`config.mk`:
```
export PLATFORM = ihp-sg13g2
export DESIGN_NAME = legv8_alu
export DESIGN_NICKNAME = d
export VERILOG_FILES = /design/src/rtl/alu_pkg.sv /design/src/rtl/alu_addsub.sv /design/src/rtl/legv8_alu.sv
export SDC_FILE = /design/constraint.sdc
export NUM_CORES = 1
export LEC_CHECK = 0
export BUFFER_PORTS_ARGS = -buffer_cell sg13g2_buf_2
export CAP_MARGIN = 10
export CORE_MARGIN = 17
export CORE_UTILIZATION = 35
export DETAILED_ROUTE_END_ITERATION = 10
export GPL_ROUTABILITY_DRIVEN = 1
export GPL_TIMING_DRIVEN = 0
export PLACE_DENSITY = 0.49
export SYNTH_ARGS = -nofsm -noshare
export SYNTH_HDL_FRONTEND = slang
export SYNTH_HIERARCHICAL = 1
export SYNTH_SLANG_ARGS = --single-unit
export TNS_END_PERCENT = 10
```
`constraint.sdc`:
```
create_clock -name clk -period 4.74 [get_ports clk]
set_clock_uncertainty 0.05 [all_clocks]
set_input_delay 0.948 -clock clk [delete_from_list [all_inputs] [get_ports clk]]
set_output_delay 0.948 -clock clk [all_outputs]
set_load 0.05 [all_outputs]
```
`src/rtl/alu_pkg.sv`:
```
// alu_pkg: shared definitions for the LEGv8 ALU.
//   - CONTROL opcode constants and the opcode_e enum used to decode them.
//   - Codes 0110/0111/1000 (shifts) are only decoded when ALU_SHIFT_EN is defined;
//     otherwise they fall into the "unlisted code" path like 1010..1111.
package alu_pkg;

    localparam int unsigned CTRL_W = 4;

    localparam logic [CTRL_W-1:0] OP_AND   = 4'b0000;
    localparam logic [CTRL_W-1:0] OP_OR    = 4'b0001;
    localparam logic [CTRL_W-1:0] OP_ADD   = 4'b0010;
    localparam logic [CTRL_W-1:0] OP_SUB   = 4'b0011;
    localparam logic [CTRL_W-1:0] OP_XOR   = 4'b0100;
    localparam logic [CTRL_W-1:0] OP_NOR   = 4'b0101;
    localparam logic [CTRL_W-1:0] OP_SLL   = 4'b0110;
    localparam logic [CTRL_W-1:0] OP_SRL   = 4'b0111;
    localparam logic [CTRL_W-1:0] OP_SRA   = 4'b1000;
    localparam logic [CTRL_W-1:0] OP_PASSB = 4'b1001;

    typedef enum logic [CTRL_W-1:0] {
        OpAnd   = OP_AND,
        OpOr    = OP_OR,
        OpAdd   = OP_ADD,
        OpSub   = OP_SUB,
        OpXor   = OP_XOR,
        OpNor   = OP_NOR,
        OpSll   = OP_SLL,
        OpSrl   = OP_SRL,
        OpSra   = OP_SRA,
        OpPassB = OP_PASSB
    } opcode_e;

endpackage

```
`src/rtl/alu_addsub.sv`:
```
// alu_addsub: combinational WIDTH-bit adder/subtractor with flags.
//   a, b   : operands
//   sub    : 1 -> a - b computed as a + ~b + 1, 0 -> a + b
//   sum    : result modulo 2^WIDTH
//   carry  : carry-out (not-borrow when subtracting)
//   ovf    : signed overflow
module alu_addsub #(
    parameter int unsigned WIDTH = 32
) (
    input  logic [WIDTH-1:0] a,
    input  logic [WIDTH-1:0] b,
    input  logic             sub,
    output logic [WIDTH-1:0] sum,
    output logic             carry,
    output logic             ovf
);

    logic [WIDTH-1:0] b_eff;
    logic [WIDTH:0]   full;

    always_comb begin
        b_eff = sub ? ~b : b;
        full  = {1'b0, a} + {1'b0, b_eff} + {{WIDTH{1'b0}}, sub};
        sum   = full[WIDTH-1:0];
        carry = full[WIDTH];
        // Overflow: operand signs agree but the result sign differs.
        ovf   = (a[WIDTH-1] == b_eff[WIDTH-1]) && (sum[WIDTH-1] != a[WIDTH-1]);
    end

endmodule

```
`src/rtl/legv8_alu.sv`:
```
// legv8_alu: single-cycle-latency registered LEGv8 ALU.
//   clk, rst  : clock, synchronous active-high reset
//   in_valid  : a, b and control are qualified this cycle
//   a, b      : operands (b[4:0] is the shift amount)
//   control   : opcode (see alu_pkg)
//   result    : registered result
//   zeroflag, negflag, carryflag, ovfflag : registered flags
//   out_valid : result/flags were loaded by the most recent edge
// Config macro ALU_SHIFT_EN: builds SLL/SRL/SRA; without it those codes act as
// unlisted codes (result 0) and no shifter exists.
module legv8_alu
    import alu_pkg::*;
#(
    parameter int unsigned WIDTH = 32
) (
    input  logic              clk,
    input  logic              rst,
    input  logic              in_valid,
    input  logic [WIDTH-1:0]  a,
    input  logic [WIDTH-1:0]  b,
    input  logic [CTRL_W-1:0] control,
    output logic [WIDTH-1:0]  result,
    output logic              zeroflag,
    output logic              negflag,
    output logic              carryflag,
    output logic              ovfflag,
    output logic              out_valid
);

    logic [WIDTH-1:0] as_sum;
    logic             as_carry;
    logic             as_ovf;

    logic [WIDTH-1:0] result_d, result_q;
    logic             carry_d, carry_q;
    logic             ovf_d, ovf_q;
    logic             zero_q, valid_q;

    alu_addsub #(
        .WIDTH(WIDTH)
    ) u_addsub (
        .a    (a),
        .b    (b),
        .sub  (control == OP_SUB),
        .sum  (as_sum),
        .carry(as_carry),
        .ovf  (as_ovf)
    );

`ifdef ALU_SHIFT_EN
    logic [4:0] shamt;
    assign shamt = b[4:0];
`endif

    always_comb begin
        result_d = '0;
        carry_d  = 1'b0;
        ovf_d    = 1'b0;
        case (control)
            OpAnd:   result_d = a & b;
            OpOr:    result_d = a | b;
            OpAdd, OpSub: begin
                result_d = as_sum;
                carry_d  = as_carry;
                ovf_d    = as_ovf;
            end
            OpXor:   result_d = a ^ b;
            OpNor:   result_d = ~(a | b);
`ifdef ALU_SHIFT_EN
            OpSll:   result_d = a << shamt;
            OpSrl:   result_d = a >> shamt;
            OpSra:   result_d = $unsigned($signed(a) >>> shamt);
`endif
            OpPassB: result_d = b;
            default: result_d = '0;
        endcase
    end

    always_ff @(posedge clk) begin
        if (rst) begin
            result_q <= '0;
            zero_q   <= 1'b1;
            carry_q  <= 1'b0;
            ovf_q    <= 1'b0;
            valid_q  <= 1'b0;
        end else if (in_valid) begin
            result_q <= result_d;
            zero_q   <= (result_d == '0);
            carry_q  <= carry_d;
            ovf_q    <= ovf_d;
            valid_q  <= 1'b1;
        end else begin
            // Idle cycle: hold result/flags, drop valid.
            valid_q  <= 1'b0;
        end
    end

    assign result    = result_q;
    assign zeroflag  = zero_q;
    assign negflag   = result_q[WIDTH-1];
    assign carryflag = carry_q;
    assign ovfflag   = ovf_q;
    assign out_valid = valid_q;

endmodule

```
# [Word level (Yosys, flattened, before mapping)]
# Index checks and enable logic that the tools add are counted.
[op_classes] n_bitwise=5 reduce_logical=4 n_eq_ne=8 n_addsub=2 muxes=5
[op_table] cell="32-bit case mux with 6 select lines" count=1
[op_table] cell="32-bit NOT" count=2
[op_table] cell="32-bit by 32-bit adder with 33-bit output" count=1
[op_table] cell="33-bit by 1-bit adder with 33-bit output" count=1
[op_table] cell="32-bit bitwise AND" count=1
[op_table] cell="32-bit logical NOT" count=1
[op_table] cell="32-bit 2-to-1 mux" count=1
[op_table] cell="32-bit OR" count=1
[op_table] cell="32-bit bitwise XOR" count=1
[op_table] cell="4-bit by 2-bit equality test with 1-bit output (second input constant)" count=2
[op_table] cell="4-bit by 3-bit equality test with 1-bit output (second input constant)" count=2
[op_table] cell="4-bit by 1-bit equality test with 1-bit output (second input constant)" count=1
[op_table] cell="4-bit equality test (second input constant)" count=1
[op_table] cell="4-bit logical NOT" count=1
[op_table] cell="1-bit 2-to-1 mux" count=3
[op_table] cell="2-bit OR reduction" count=1
[op_table] cell="1-bit equality test" count=1
[op_table] cell="1-bit logical AND" count=1
[op_table] cell="1-bit inequality test" count=1
[word_totals] in_bits=71 reg_bits=36 output_inout_bits=37 word_cells=29

# [Depth between registers and ports, before layout]
# Gate-level depths: netlist of run 1.
[logic_depth] depth_word=7 mapped_depth=28 depth_no_buf=20

# [Modules after synthesis]
# Netlist of run 1, hierarchy kept.
[modules_own_cells] mod="alu_addsub" instances=1 area_per_inst_um2=7042.4 cells_each=706 seq_area_each_um2=0.0
[modules_own_cells] mod="legv8_alu" instances=1 area_per_inst_um2=6968.2 cells_each=535 seq_area_each_um2=1763.6

# [Worst setup path before layout of run 1]
# No wires, ideal clock.
[synth_timing] kind="in2reg" startpoint="in control[2]" endpoint="reg zero_q (netlist: zeroflag)" path_stages=26 path_buffers=7 arrival_time_ns=4.006 setup_time_ns=0.129 required_time_ns=4.561 setup_slack_ns=0.555 path_cell_list="buf_16 -> buf_2 -> nor3_1 -> buf_2 -> buf_2 -> and2_1 -> buf_8 -> buf_8 -> nor2b_1 -> a22oi_1 -> o21ai_1 -> a221oi_1 -> buf_1 -> a22oi_1 -> nor4_2 -> a21oi_2 -> or2_1 -> a221oi_1 -> xnor2_1 -> nor4_1 -> nand4_1 -> o21ai_1 -> nand2_1 -> nor4_2 -> nand4_1 -> o21ai_1"
[synth_between] elab_chain_len=6 elab_cells_between_ends=13 classes_between="2 x add/sub; 6 x eq/ne; 2 x mux; 3 x reduce/logical"
[synth_lines] item="from (decl)" line_no="legv8_alu.sv:21" text="input logic [CTRL_W-1:0] control,"
[synth_lines] item="4-bit by 2-bit equality test with 1-bit output *" line_no="legv8_alu.sv:44" text=".sub (control == OP_SUB),"
[synth_lines] item="32-bit 2-to-1 mux" line_no="alu_addsub.sv:22" text="b_eff = sub ? ~b : b;"
[synth_lines] item="32-bit by 32-bit adder with 33-bit output" line_no="alu_addsub.sv:23" text="full = {1'b0, a} + {1'b0, b_eff} + {{WIDTH{1'b0}}, sub};"
[synth_lines] item="33-bit by 1-bit adder with 33-bit output *" line_no="alu_addsub.sv:23"
[synth_lines] item="named net as_sum[29]" line_no="legv8_alu.sv:30" text="logic [WIDTH-1:0] as_sum;"
[synth_lines] item="32-bit case mux with 6 select lines *" line_no="legv8_alu.sv:59" text="case (control)"
[synth_lines] item="32-bit logical NOT *" line_no="legv8_alu.sv:88" text="zero_q <= (result_d == '0);"
[synth_lines] item="to (signal assigned)" line_no="legv8_alu.sv:88"
[synth_lines] item="to (decl)" line_no="legv8_alu.sv:37" text="logic zero_q, valid_q;"
# The timed path passes the listed nets; every way through them passes the cells marked *.
# A chain may end at the register's enable or synchronous reset.

# [Worst setup path in the final report of run 1]
# Same ends and word-level chain as after synthesis.

==> results of run 1 <==
==> stage by stage <==
step / power (W) / area, um2 / utilization, %
finish: 0.00134 / 17000 / 43.4
global route: 0.00141 / 17000 / 43.4
CTS: 0.00131 / 16600 / 42.4
detailed placement: 0.00105 / 15800 / 40.2
global placement: 0.00103 / 15200 / 38.6
floorplan: 0.000842 / 14300 / -
==> logic make-up after synthesis <==
logic type,count (synthesis),synth area share [%]
AO/OA/AOI/OAI,375,27.5
buffers and inverters,170,11.5
XOR/XNOR,126,13.1
other,1,0.0518
AND/OR/NAND/NOR,516,33.1
multiplexers,17,2.20
flip-flops,36,12.6
==> path summary, 6_finish.rpt <==
path / slack, ns / from / to
hold reg to reg: 0.25 / carryflag / carryflag
setup reg to reg: 4.20 / result[15] / result[15]
setup / recovery: 0.22 / control[2] / zeroflag
hold / removal: 0.25 / carryflag / carryflag
==> area by class of cell <==
type | instances | area [um2] | share of cell area (%)
repair buffers | 256 | 2350 | 13.8
flip-flops and latches | 36 | 1760 | 10.4
clock inverters | 4 | 21.8 | 0.128
inverters | 49 | 279 | 1.64
clock buffers | 9 | 212 | 1.25
plain buffers | 119 | 1440 | 8.44
tie cells | 36 | 261 | 1.53
multi-input cells | 1034 | 10700 | 62.9
==> cells in the mapped netlist, drive strengths merged (36+ instances only) <==
library cell	count
a21oi	118
a221oi	50
a22oi	51
buf	121
dfrbpq	36
inv	49
nand2	90
nand2b	43
nand3	36
nor2	107
nor2b	58
o21ai	133
xnor2	76
xor2	50
==> registers in the layout, indices dropped and copies added, names as in the netlist <==
| name | flops |
|---|---|
| carryflag | 1 |
| out_valid | 1 |
| ovfflag | 1 |
| result | 32 |
| zeroflag | 1 |
==> worst min-delay path, stage by stage (launching register included) <==
cell      delay, ns
dfrbpq_1       0.17
nand2_1        0.04
a21oi_1        0.05
==> timing repair <==
action	4_1_cts	5_1_grt
setup buffers	48	26
hold buffers	0	0
endpoints found under the setup margin	30	5
resized for setup	61	30
pin swaps	20	33
==> metal layers <==
layer,vias to the layer above,routed length [um],track usage [%]
Metal1,4942,-,-
Metal2,4576,23800,26.8
Metal3,323,22200,18.8
Metal4,6,1920,0.198
Metal5,-,65,0
==> cell usage in the layout, fill, tap and decap left out, types with 6 or more instances in the layout <==
cell      synthesis  layout
buf_1            60     185
o21ai_1         133     133
buf_2            31     132
a21oi_1         117     112
nor2_1          106     105
nand2_1          90      90
xnor2_1          76      76
nor2b_1          58      58
inv_1            48      52
a22oi_1          51      51
xor2_1           50      50
a221oi_1         50      50
nand2b_1         42      42
buf_8            10      40
nand3_1          36      36
dfrbpq_1         36      36
tiehi             1      36
nor3_1           35      34
or2_1            29      29
nand3b_1         28      28
and2_1           25      24
buf_4            17      23
a21o_1           23      23
mux2_1           17      17
nor4_1           19      16
nand4_1          14      14
or3_1            12      12
and3_1           11      11
or4_1             7       7
a21oi_2           1       6
==> where the power goes <==
group / total [W] / switching, W / internal (W)
clock network: 0.000228 / 0.0000846 / 0.000142
logic: 0.000671 / 0.000402 / 0.000269
registers: 0.000440 / 0.00000688 / 0.000433
total: 0.00134 / 0.000493 / 0.000844
==> flow_summary.ini, run 1 <==
[run_status]
status = finished clean

[cells_and_area]
area_growth_pct = 21.5
stdcell_count = 1543
layout-drive-gt1-share_pct = 14.0
antenna_cells = 0
fillerInstances = 2695
nets = 1612

[global_routing]
antenna_found_initial = 0
grtUsageTotal_pct = 11.2
grt_pass1_vias = 9659
grt_max_degree = 9
grt_pass1_wl_mm = 70.1
grt_overflow = 0

[place]
hpwlAfterDp_mm = 39.9
place_ws_ns = -2.67
dp_cells = 1458
port-buffer-count = 99
gp_congestion = 0.482

[floorplan]
coreArea_um2 = 39200
initial_core_util_pct = 35.7
rows = 52
die_area_um2 = 54800
die_y_um = 234
tapCellCount = 0
ios = 108
die_x_um = 234

[critical_path]
path_depth = 40
worst_path_most_repeated_cell = buf_1
cp_top_family = buffers and inverters
endpoint_kind = flip-flop
slowest_stage = or3_1
critical_path_class = in2reg
crit_required_ns = 4.72
reg2reg_depth = 2
path_max_fanout = 8
worst-path-buf-inv = 29
slowest_delay_ns = 0.15
critPathLaunchType = input pin
arrival_ns = 4.50

[logic_synthesis]
yosys_most_used_dff = dfrbpq_1
synth_top_area_share_pct = 12.6
synth_warnings = 4
synth_area_um2 = 14000
yosysTopAreaCell = dfrbpq_1
yosys-top-cells-area = dfrbpq_1 (13%), o21ai_1 (8.6%), xnor2_1 (7.9%), a21oi_1 (7.6%), nor2_1 (5.5%)
seq_area_frac_synth_pct = 12.6
netlist_instances = 1241
ys_types = 35
synth_seq_cells = 36
avgSynthCellArea_um2 = 11.3

[drt]
initialDrtViolationCount = 746
ant_nets = 0
via_per_inst = 6.38
drcViolationCount = 0
wl_per_cell_um = 31.1
num_vias = 9847
wirelength_mm = 47.9
drtPass1Iterations = 5

[timing]
slew_viol_final = 0
max_freq_mhz = 221
worst_pin_slew_ns = 0.395
holdWs_ns = 0.246
slew_headroom_pct = 84.2
finalHoldViolCount = 0
drv_fanout = 0
setup_tns_ns = 0
period_share_pct = 95.3
setup_viol = 0
finalWorstSetupSlack_ns = 0.222
fin_crit_ns = 4.52

[clock_tree]
cts_root_buf = buf_8
h-tree-depth = 3
clock_path_buffers = 2
cts_tree = built
clock_latency_ns = 0.17
clkTransAtPathRegs_ns = 0.03
cts-buffers-inserted = 9
clock_sinks = 36

[hold_path]
hold_path_depth = 2
hold_path_class = reg2reg

[power]
ir_drop_mv = 1.69
p_leak_nw = 1440
pwr_density_cell_nw_per_um2 = 78.6

[run]
maxCapViolCount = 0
No activity file was read; power rests on OpenSTA's default activity.
==> inputs of run 2 (changes only) <==
--- a/config.mk
+++ b/config.mk
@@ -7,12 +7,14 @@
 export LEC_CHECK = 0
 export BUFFER_PORTS_ARGS = -buffer_cell sg13g2_buf_2
 export CAP_MARGIN = 10
+export CORE_ASPECT_RATIO = 0.6
 export CORE_MARGIN = 17
 export CORE_UTILIZATION = 35
+export CTS_BUF_LIST = sg13g2_buf_8 sg13g2_buf_16
 export DETAILED_ROUTE_END_ITERATION = 10
 export GPL_ROUTABILITY_DRIVEN = 1
 export GPL_TIMING_DRIVEN = 0
-export PLACE_DENSITY = 0.49
+export PLACE_DENSITY = 0.51
 export SYNTH_ARGS = -nofsm -noshare
 export SYNTH_HDL_FRONTEND = slang
 export SYNTH_HIERARCHICAL = 1
==> constraint.sdc (replaced) <==
create_clock -name clk -period 4.15 [get_ports clk]
set_clock_uncertainty 0.05 [all_clocks]
set_input_delay 0.83 -clock clk [delete_from_list [all_inputs] [get_ports clk]]
set_output_delay 0.83 -clock clk [all_outputs]
set_load 0.05 [all_outputs]
==> flow_summary.ini, run 2 (same netlist as run 1, synthesis figures left out) <==
[run_status]
status = complete, but fails checks
violations = setup timing

[global_routing]
grt_max_degree = 9
grt_pass1_wl_mm = 73.9
grt_overflow = 0
use_metal3_pct = 22.4
grtUsageTotal_pct = 11.7
grt_pass1_vias = 10000
use_metal2_pct = 23.8
antenna_found_initial = 0
busiest_layer = Metal2
use_metal4_pct = 0.504

[drt]
ant_nets = 0
via_per_inst = 6.40
num_vias = 10100
initialDrtViolationCount = 712
drcViolationCount = 0
wl_per_cell_um = 31.8
drtPass1Iterations = 5
wirelength_mm = 50.4

[cells_and_area]
largest_register_ffs = 32
antenna_cells = 0
design_area_um2 = 17700
layout-drive-gt1-share_pct = 15.4
fin_util_pct = 45.5
layout_common_cells = buf_1 (212), buf_2 (142), o21ai_1 (133)
area_growth_pct = 26.5
nets = 1651
mostFrequentLayoutCell = buf_1
stdcell_count = 1582
fillerInstances = 2548

[timing]
worst_pin_slew_ns = 0.344
slew_viol_final = 0
period_share_pct = 103
finalHoldViolCount = 0
drv_fanout = 0
rsz0062_at_grt = yes
setup_tns_ns = -0.305
max_freq_mhz = 234
setup_viol = 4
fin_crit_ns = 4.28
finalWorstSetupSlack_ns = -0.128
slew_headroom_pct = 86.3

[critical_path]
reg2reg_depth = 2
arrival_ns = 4.26
crit_required_ns = 4.13
rrSetupSlack_ns = 3.60
r2r_start = result[22]
critical_path_class = in2reg
path_max_fanout = 8
endpoint_kind = flip-flop
reg2reg_to = result[22]
critPathLaunchType = input pin

[hold_path]
hold_path_depth = 2
hold_end = result[21]
hold_path_class = reg2reg
hold_start = result[21]

[floorplan]
ios = 108
rows = 40
die_area_um2 = 55200
die_y_um = 189
tapCellCount = 0
initial_core_util_pct = 36.0
coreArea_um2 = 39000
die_x_um = 292

[clock_tree]
ctsHoldBuffers = 0
clock_sinks = 36
clock_path_buffers = 2
cts_tree = built
h-tree-depth = 3
cts_root_buf = buf_8
cts-buffers-inserted = 9
clock_latency_ns = 0.17
clkTransAtPathRegs_ns = 0.03

[place]
dp_cells = 1458
gp_congestion = 0.500
hpwlAfterDp_mm = 41.3
post_dp_cell_area_um2 = 15800
place_ws_ns = -3.32
port-buffer-count = 99

[power]
ir_drop_mv = 3.39
p_leak_nw = 1410
pwr_density_cell_nw_per_um2 = 90.1

[run]
maxCapViolCount = 0
## run 2: layer usage
metal   part of all wire, %  routed length (um)
Metal4                  5.1                2590
Metal5                 0.27                 138
Metal3                   52               26100
Metal2                   43               21500
## run 2: cell type report
class,count,area [um2],share of cell area (%)
Buffer,118,1570,8.87
Clock buffer,9,212,1.20
Clock inverter,4,21.8,0.123
Inverter,49,285,1.61
Multi-Input combinational cell,1034,10800,60.8
Sequential cell,36,1760,9.95
Tie cell,36,261,1.47
Timing Repair Buffer,296,2830,16.0
## run 2: worst max-delay path by stage
stage	cells after the start	from	to
after floorplan	26	control[2]	zeroflag
after global routing	28	control[0]	zeroflag
final	28	control[0]	zeroflag
after detailed placement	35	control[2]	zeroflag
after global placement	24	control[2]	zeroflag
after CTS	30	control[2]	zeroflag
## run 2: power by group
group	internal (W)	total [W]	switching [W]
Sequential	0.000495	0.000502	0.00000730
Combinational	0.000348	0.000832	0.000484
Clock	0.000162	0.000263	0.000100
Total	0.00100	0.00160	0.000591
## run 2: through the flow
stage / hold slack (ns) / total power (W)
after CTS: 0.257 / 0.00154
after detailed placement: 0.250 / 0.00119
final: 0.255 / 0.00160
after floorplan: 0.379 / 0.000961
after global routing: 0.281 / 0.00168
after global placement: 0.250 / 0.00116
## run 2: repair_timing
action,in CTS,in global routing
pin swaps,39,53
setup endpoints to repair,32,6
gates resized for setup,104,49
setup buffers,91,30
## run 2: critical path, cell delays in order
cell and delay (ns):
buf_8 0.07, buf_16 0.07, buf_16 0.07, buf_16 0.07, buf_16 0.07, and2_2 0.11
buf_8 0.09, buf_16 0.07, buf_16 0.07, buf_16 0.07, nand4_1 0.16, a21o_1 0.17
a21o_1 0.12, a221oi_1 0.16, buf_4 0.18, o21ai_1 0.14, buf_2 0.14, nand4_1 0.05
nand3_1 0.09, a22oi_1 0.16, xnor2_1 0.16, nor4_2 0.21, nand4_1 0.19, o21ai_1 0.15
nand2_1 0.10, nor4_2 0.15, nand4_1 0.20, o21ai_1 0.14
==> inputs of run 3 (changes only) <==
--- a/config.mk
+++ b/config.mk
@@ -5,18 +5,18 @@
 export SDC_FILE = /design/constraint.sdc
 export NUM_CORES = 1
 export LEC_CHECK = 0
+export ABC_AREA = 1
 export BUFFER_PORTS_ARGS = -buffer_cell sg13g2_buf_2
 export CAP_MARGIN = 10
 export CORE_ASPECT_RATIO = 0.6
-export CORE_MARGIN = 17
+export CORE_MARGIN = 20
 export CORE_UTILIZATION = 35
 export CTS_BUF_LIST = sg13g2_buf_8 sg13g2_buf_16
 export DETAILED_ROUTE_END_ITERATION = 10
 export GPL_ROUTABILITY_DRIVEN = 1
 export GPL_TIMING_DRIVEN = 0
-export PLACE_DENSITY = 0.51
+export PLACE_DENSITY = 0.54
 export SYNTH_ARGS = -nofsm -noshare
 export SYNTH_HDL_FRONTEND = slang
-export SYNTH_HIERARCHICAL = 1
 export SYNTH_SLANG_ARGS = --single-unit
 export TNS_END_PERCENT = 10
==> flow_summary.ini, run 3 <==
[run_status]
status = complete, but fails checks
violations = setup timing

[timing]
drv_fanout = 0
finalHoldViolCount = 0
slew_viol_final = 0
max_freq_mhz = 238
fin_crit_ns = 4.21
rsz0062_at_grt = yes
finalWorstSetupSlack_ns = -0.0591
period_share_pct = 101
worst_pin_slew_ns = 0.307
setup_viol = 2
slew_headroom_pct = 87.7

[logic_synthesis]
yosys_most_used_dff = dfrbpq_1
muxShareOfSynthArea_pct = 0
synth_xor_area_share_pct = 6.02
synth_common_cells = nand2_1 (123), nor2_1 (100), o21ai_1 (92)
avgSynthCellArea_um2 = 10.6
post-synth-top-count-cell = nand2_1
yosys.area_share.simple_pct = 38.0
ys_types = 32
synth_area_um2 = 8200
synth_seq_cells = 36
synth_top_area_share_pct = 21.5
netlist_instances = 777
synth_comb_area_leader = simple AND/OR/NAND/NOR gates
yosys-top-cells-area = dfrbpq_1 (22%), nand2_1 (11%), o21ai_1 (10%), nor2_1 (8.9%), a21oi_1 (7.6%)
yosysTopAreaCell = dfrbpq_1
synth_compound_area_share_pct = 25.1
synth_warnings = 1
seq_area_frac_synth_pct = 21.5

[drt]
drtPass1Iterations = 4
initialDrtViolationCount = 258
via_per_inst = 5.73
drcViolationCount = 0
wirelength_mm = 24.8
num_vias = 5702
ant_nets = 0
wl_per_cell_um = 24.9

[clock_tree]
ctsHoldBuffers = 0
clock_latency_ns = 0.17
cts_tree = built
h-tree-depth = 3
cts-buffers-inserted = 9
clkTransAtPathRegs_ns = 0.03
clock_sinks = 36
clock_path_buffers = 2
cts_root_buf = buf_8

[place]
port-buffer-count = 106
place_ws_ns = -0.415
gp_congestion = 0.499
hpwlAfterDp_mm = 20.9
dp_cells = 949

[cells_and_area]
layout-drive-gt1-share_pct = 18.7
nets = 1064
stdcell_count = 995
area_growth_pct = 25.3
mostFrequentLayoutCell = nand2_1
antenna_cells = 0
layout_common_cells = nand2_1 (110), buf_2 (105), nor2_1 (97)
largest_register_ffs = 32

[critical_path]
path_max_fanout = 5
worst_path_most_repeated_cell = nand2_2
endpoint_kind = flip-flop
arrival_ns = 4.22
critPathLaunchType = input pin
slowest_stage = o21ai_1
critical_path_class = in2reg
slowest_delay_ns = 0.17
crit_required_ns = 4.16

[floorplan]
die_area_um2 = 37700
coreArea_um2 = 22400
initial_core_util_pct = 36.7
die_y_um = 159
tapCellCount = 0
rows = 30
die_x_um = 238
ios = 108

[hold_path]
hold_path_class = reg2reg

[global_routing]
grt_max_degree = 9
grt_pass1_vias = 5858
grt_pass1_wl_mm = 37.6
grtUsageTotal_pct = 8.53
grt_overflow = 0
antenna_found_initial = 0

[power]
p_leak_nw = 788
pwr_density_cell_nw_per_um2 = 111
ir_drop_mv = 2.04

[run]
maxCapViolCount = 0
run 3: cell count changes after synthesis, sizes merged, moves of 41 or more:
cell   change
nand2     +60
a21oi     -45
buf       -90
xor2      -49
o21ai     -41
inv       +43
xnor2     -43
run 3: area by class of cell:
class | instances | area [um2]
fillers | 1502 | 12100
clock buffers | 9 | 212
clock inverters | 4 | 21.8
repair buffers | 170 | 1480
flip-flops and latches | 36 | 1760
multi-input cells | 617 | 5770
tie cells | 36 | 261
inverters | 92 | 503
plain buffers | 31 | 265
run 3: cells by family (layout without fill, tap and decap cells):
group | after synthesis | in the layout
AND/OR/NAND/NOR | 376 | 376
AO/OA/AOI/OAI | 207 | 207
buffers and inverters | 123 | 306
flip-flops | 36 | 36
XOR/XNOR | 34 | 34
other | 1 | 36
run 3: where the power goes:
group,switching [W],internal (W)
combinational,0.000235,0.000133
sequential,0.00000906,0.000496
clock,0.000108,0.000162
run 3: worst max-delay path, delay by kind of cell:
kind	cells	cell delay, ns
AND/OR/NAND/NOR	36	2.75
AO/OA/AOI/OAI	3	0.42
buffers and inverters	3	0.26
run 3: metrics by stage:
step	util, %	total power, W	cell area (um2)	TNS, ns	hold WS (ns)
4_1_cts	44.8	0.00114	10000	0	0.278
3_5_place_dp	43.1	0.000853	9640	-1.92	0.269
3_3_place_gp	42.1	0.000839	9410	-1.13	0.262
6_report	45.9	0.00114	10300	-0.0871	0.264
2_1_floorplan	-	0.000742	8450	0	0.375
5_1_grt	45.9	0.00121	10300	-1.65	0.298
run 3: what timing repair did:
| action | 4_1_cts | 5_1_grt |
|---|---|---|
| gates resized for setup | 6 | 22 |
| endpoints found under the setup margin | 7 | 10 |
| pin swaps | 5 | 16 |
| gates cloned | 0 | 0 |
| setup buffers | 16 | 19 |
run 3: routing by layer:
metal | routed length, um | track usage, % | vias up
Metal5 | 0 | 0 | -
Metal4 | 602 | 0.136 | 0
Metal2 | 11400 | 17.5 | 2599
Metal3 | 12800 | 16.5 | 111
Metal1 | - | - | 2992
run 3: path summary, 6_finish.rpt:
| path | start | to | slack, ns | cells after the start |
|---|---|---|---|---|
| max reg2reg | result[30] | result[30] | 3.62 | 2 |
| min reg2reg | carryflag | carryflag | 0.26 | 2 |
| min | carryflag | carryflag | 0.26 | 2 |
| max | control[3] | zeroflag | -0.06 | 42 |
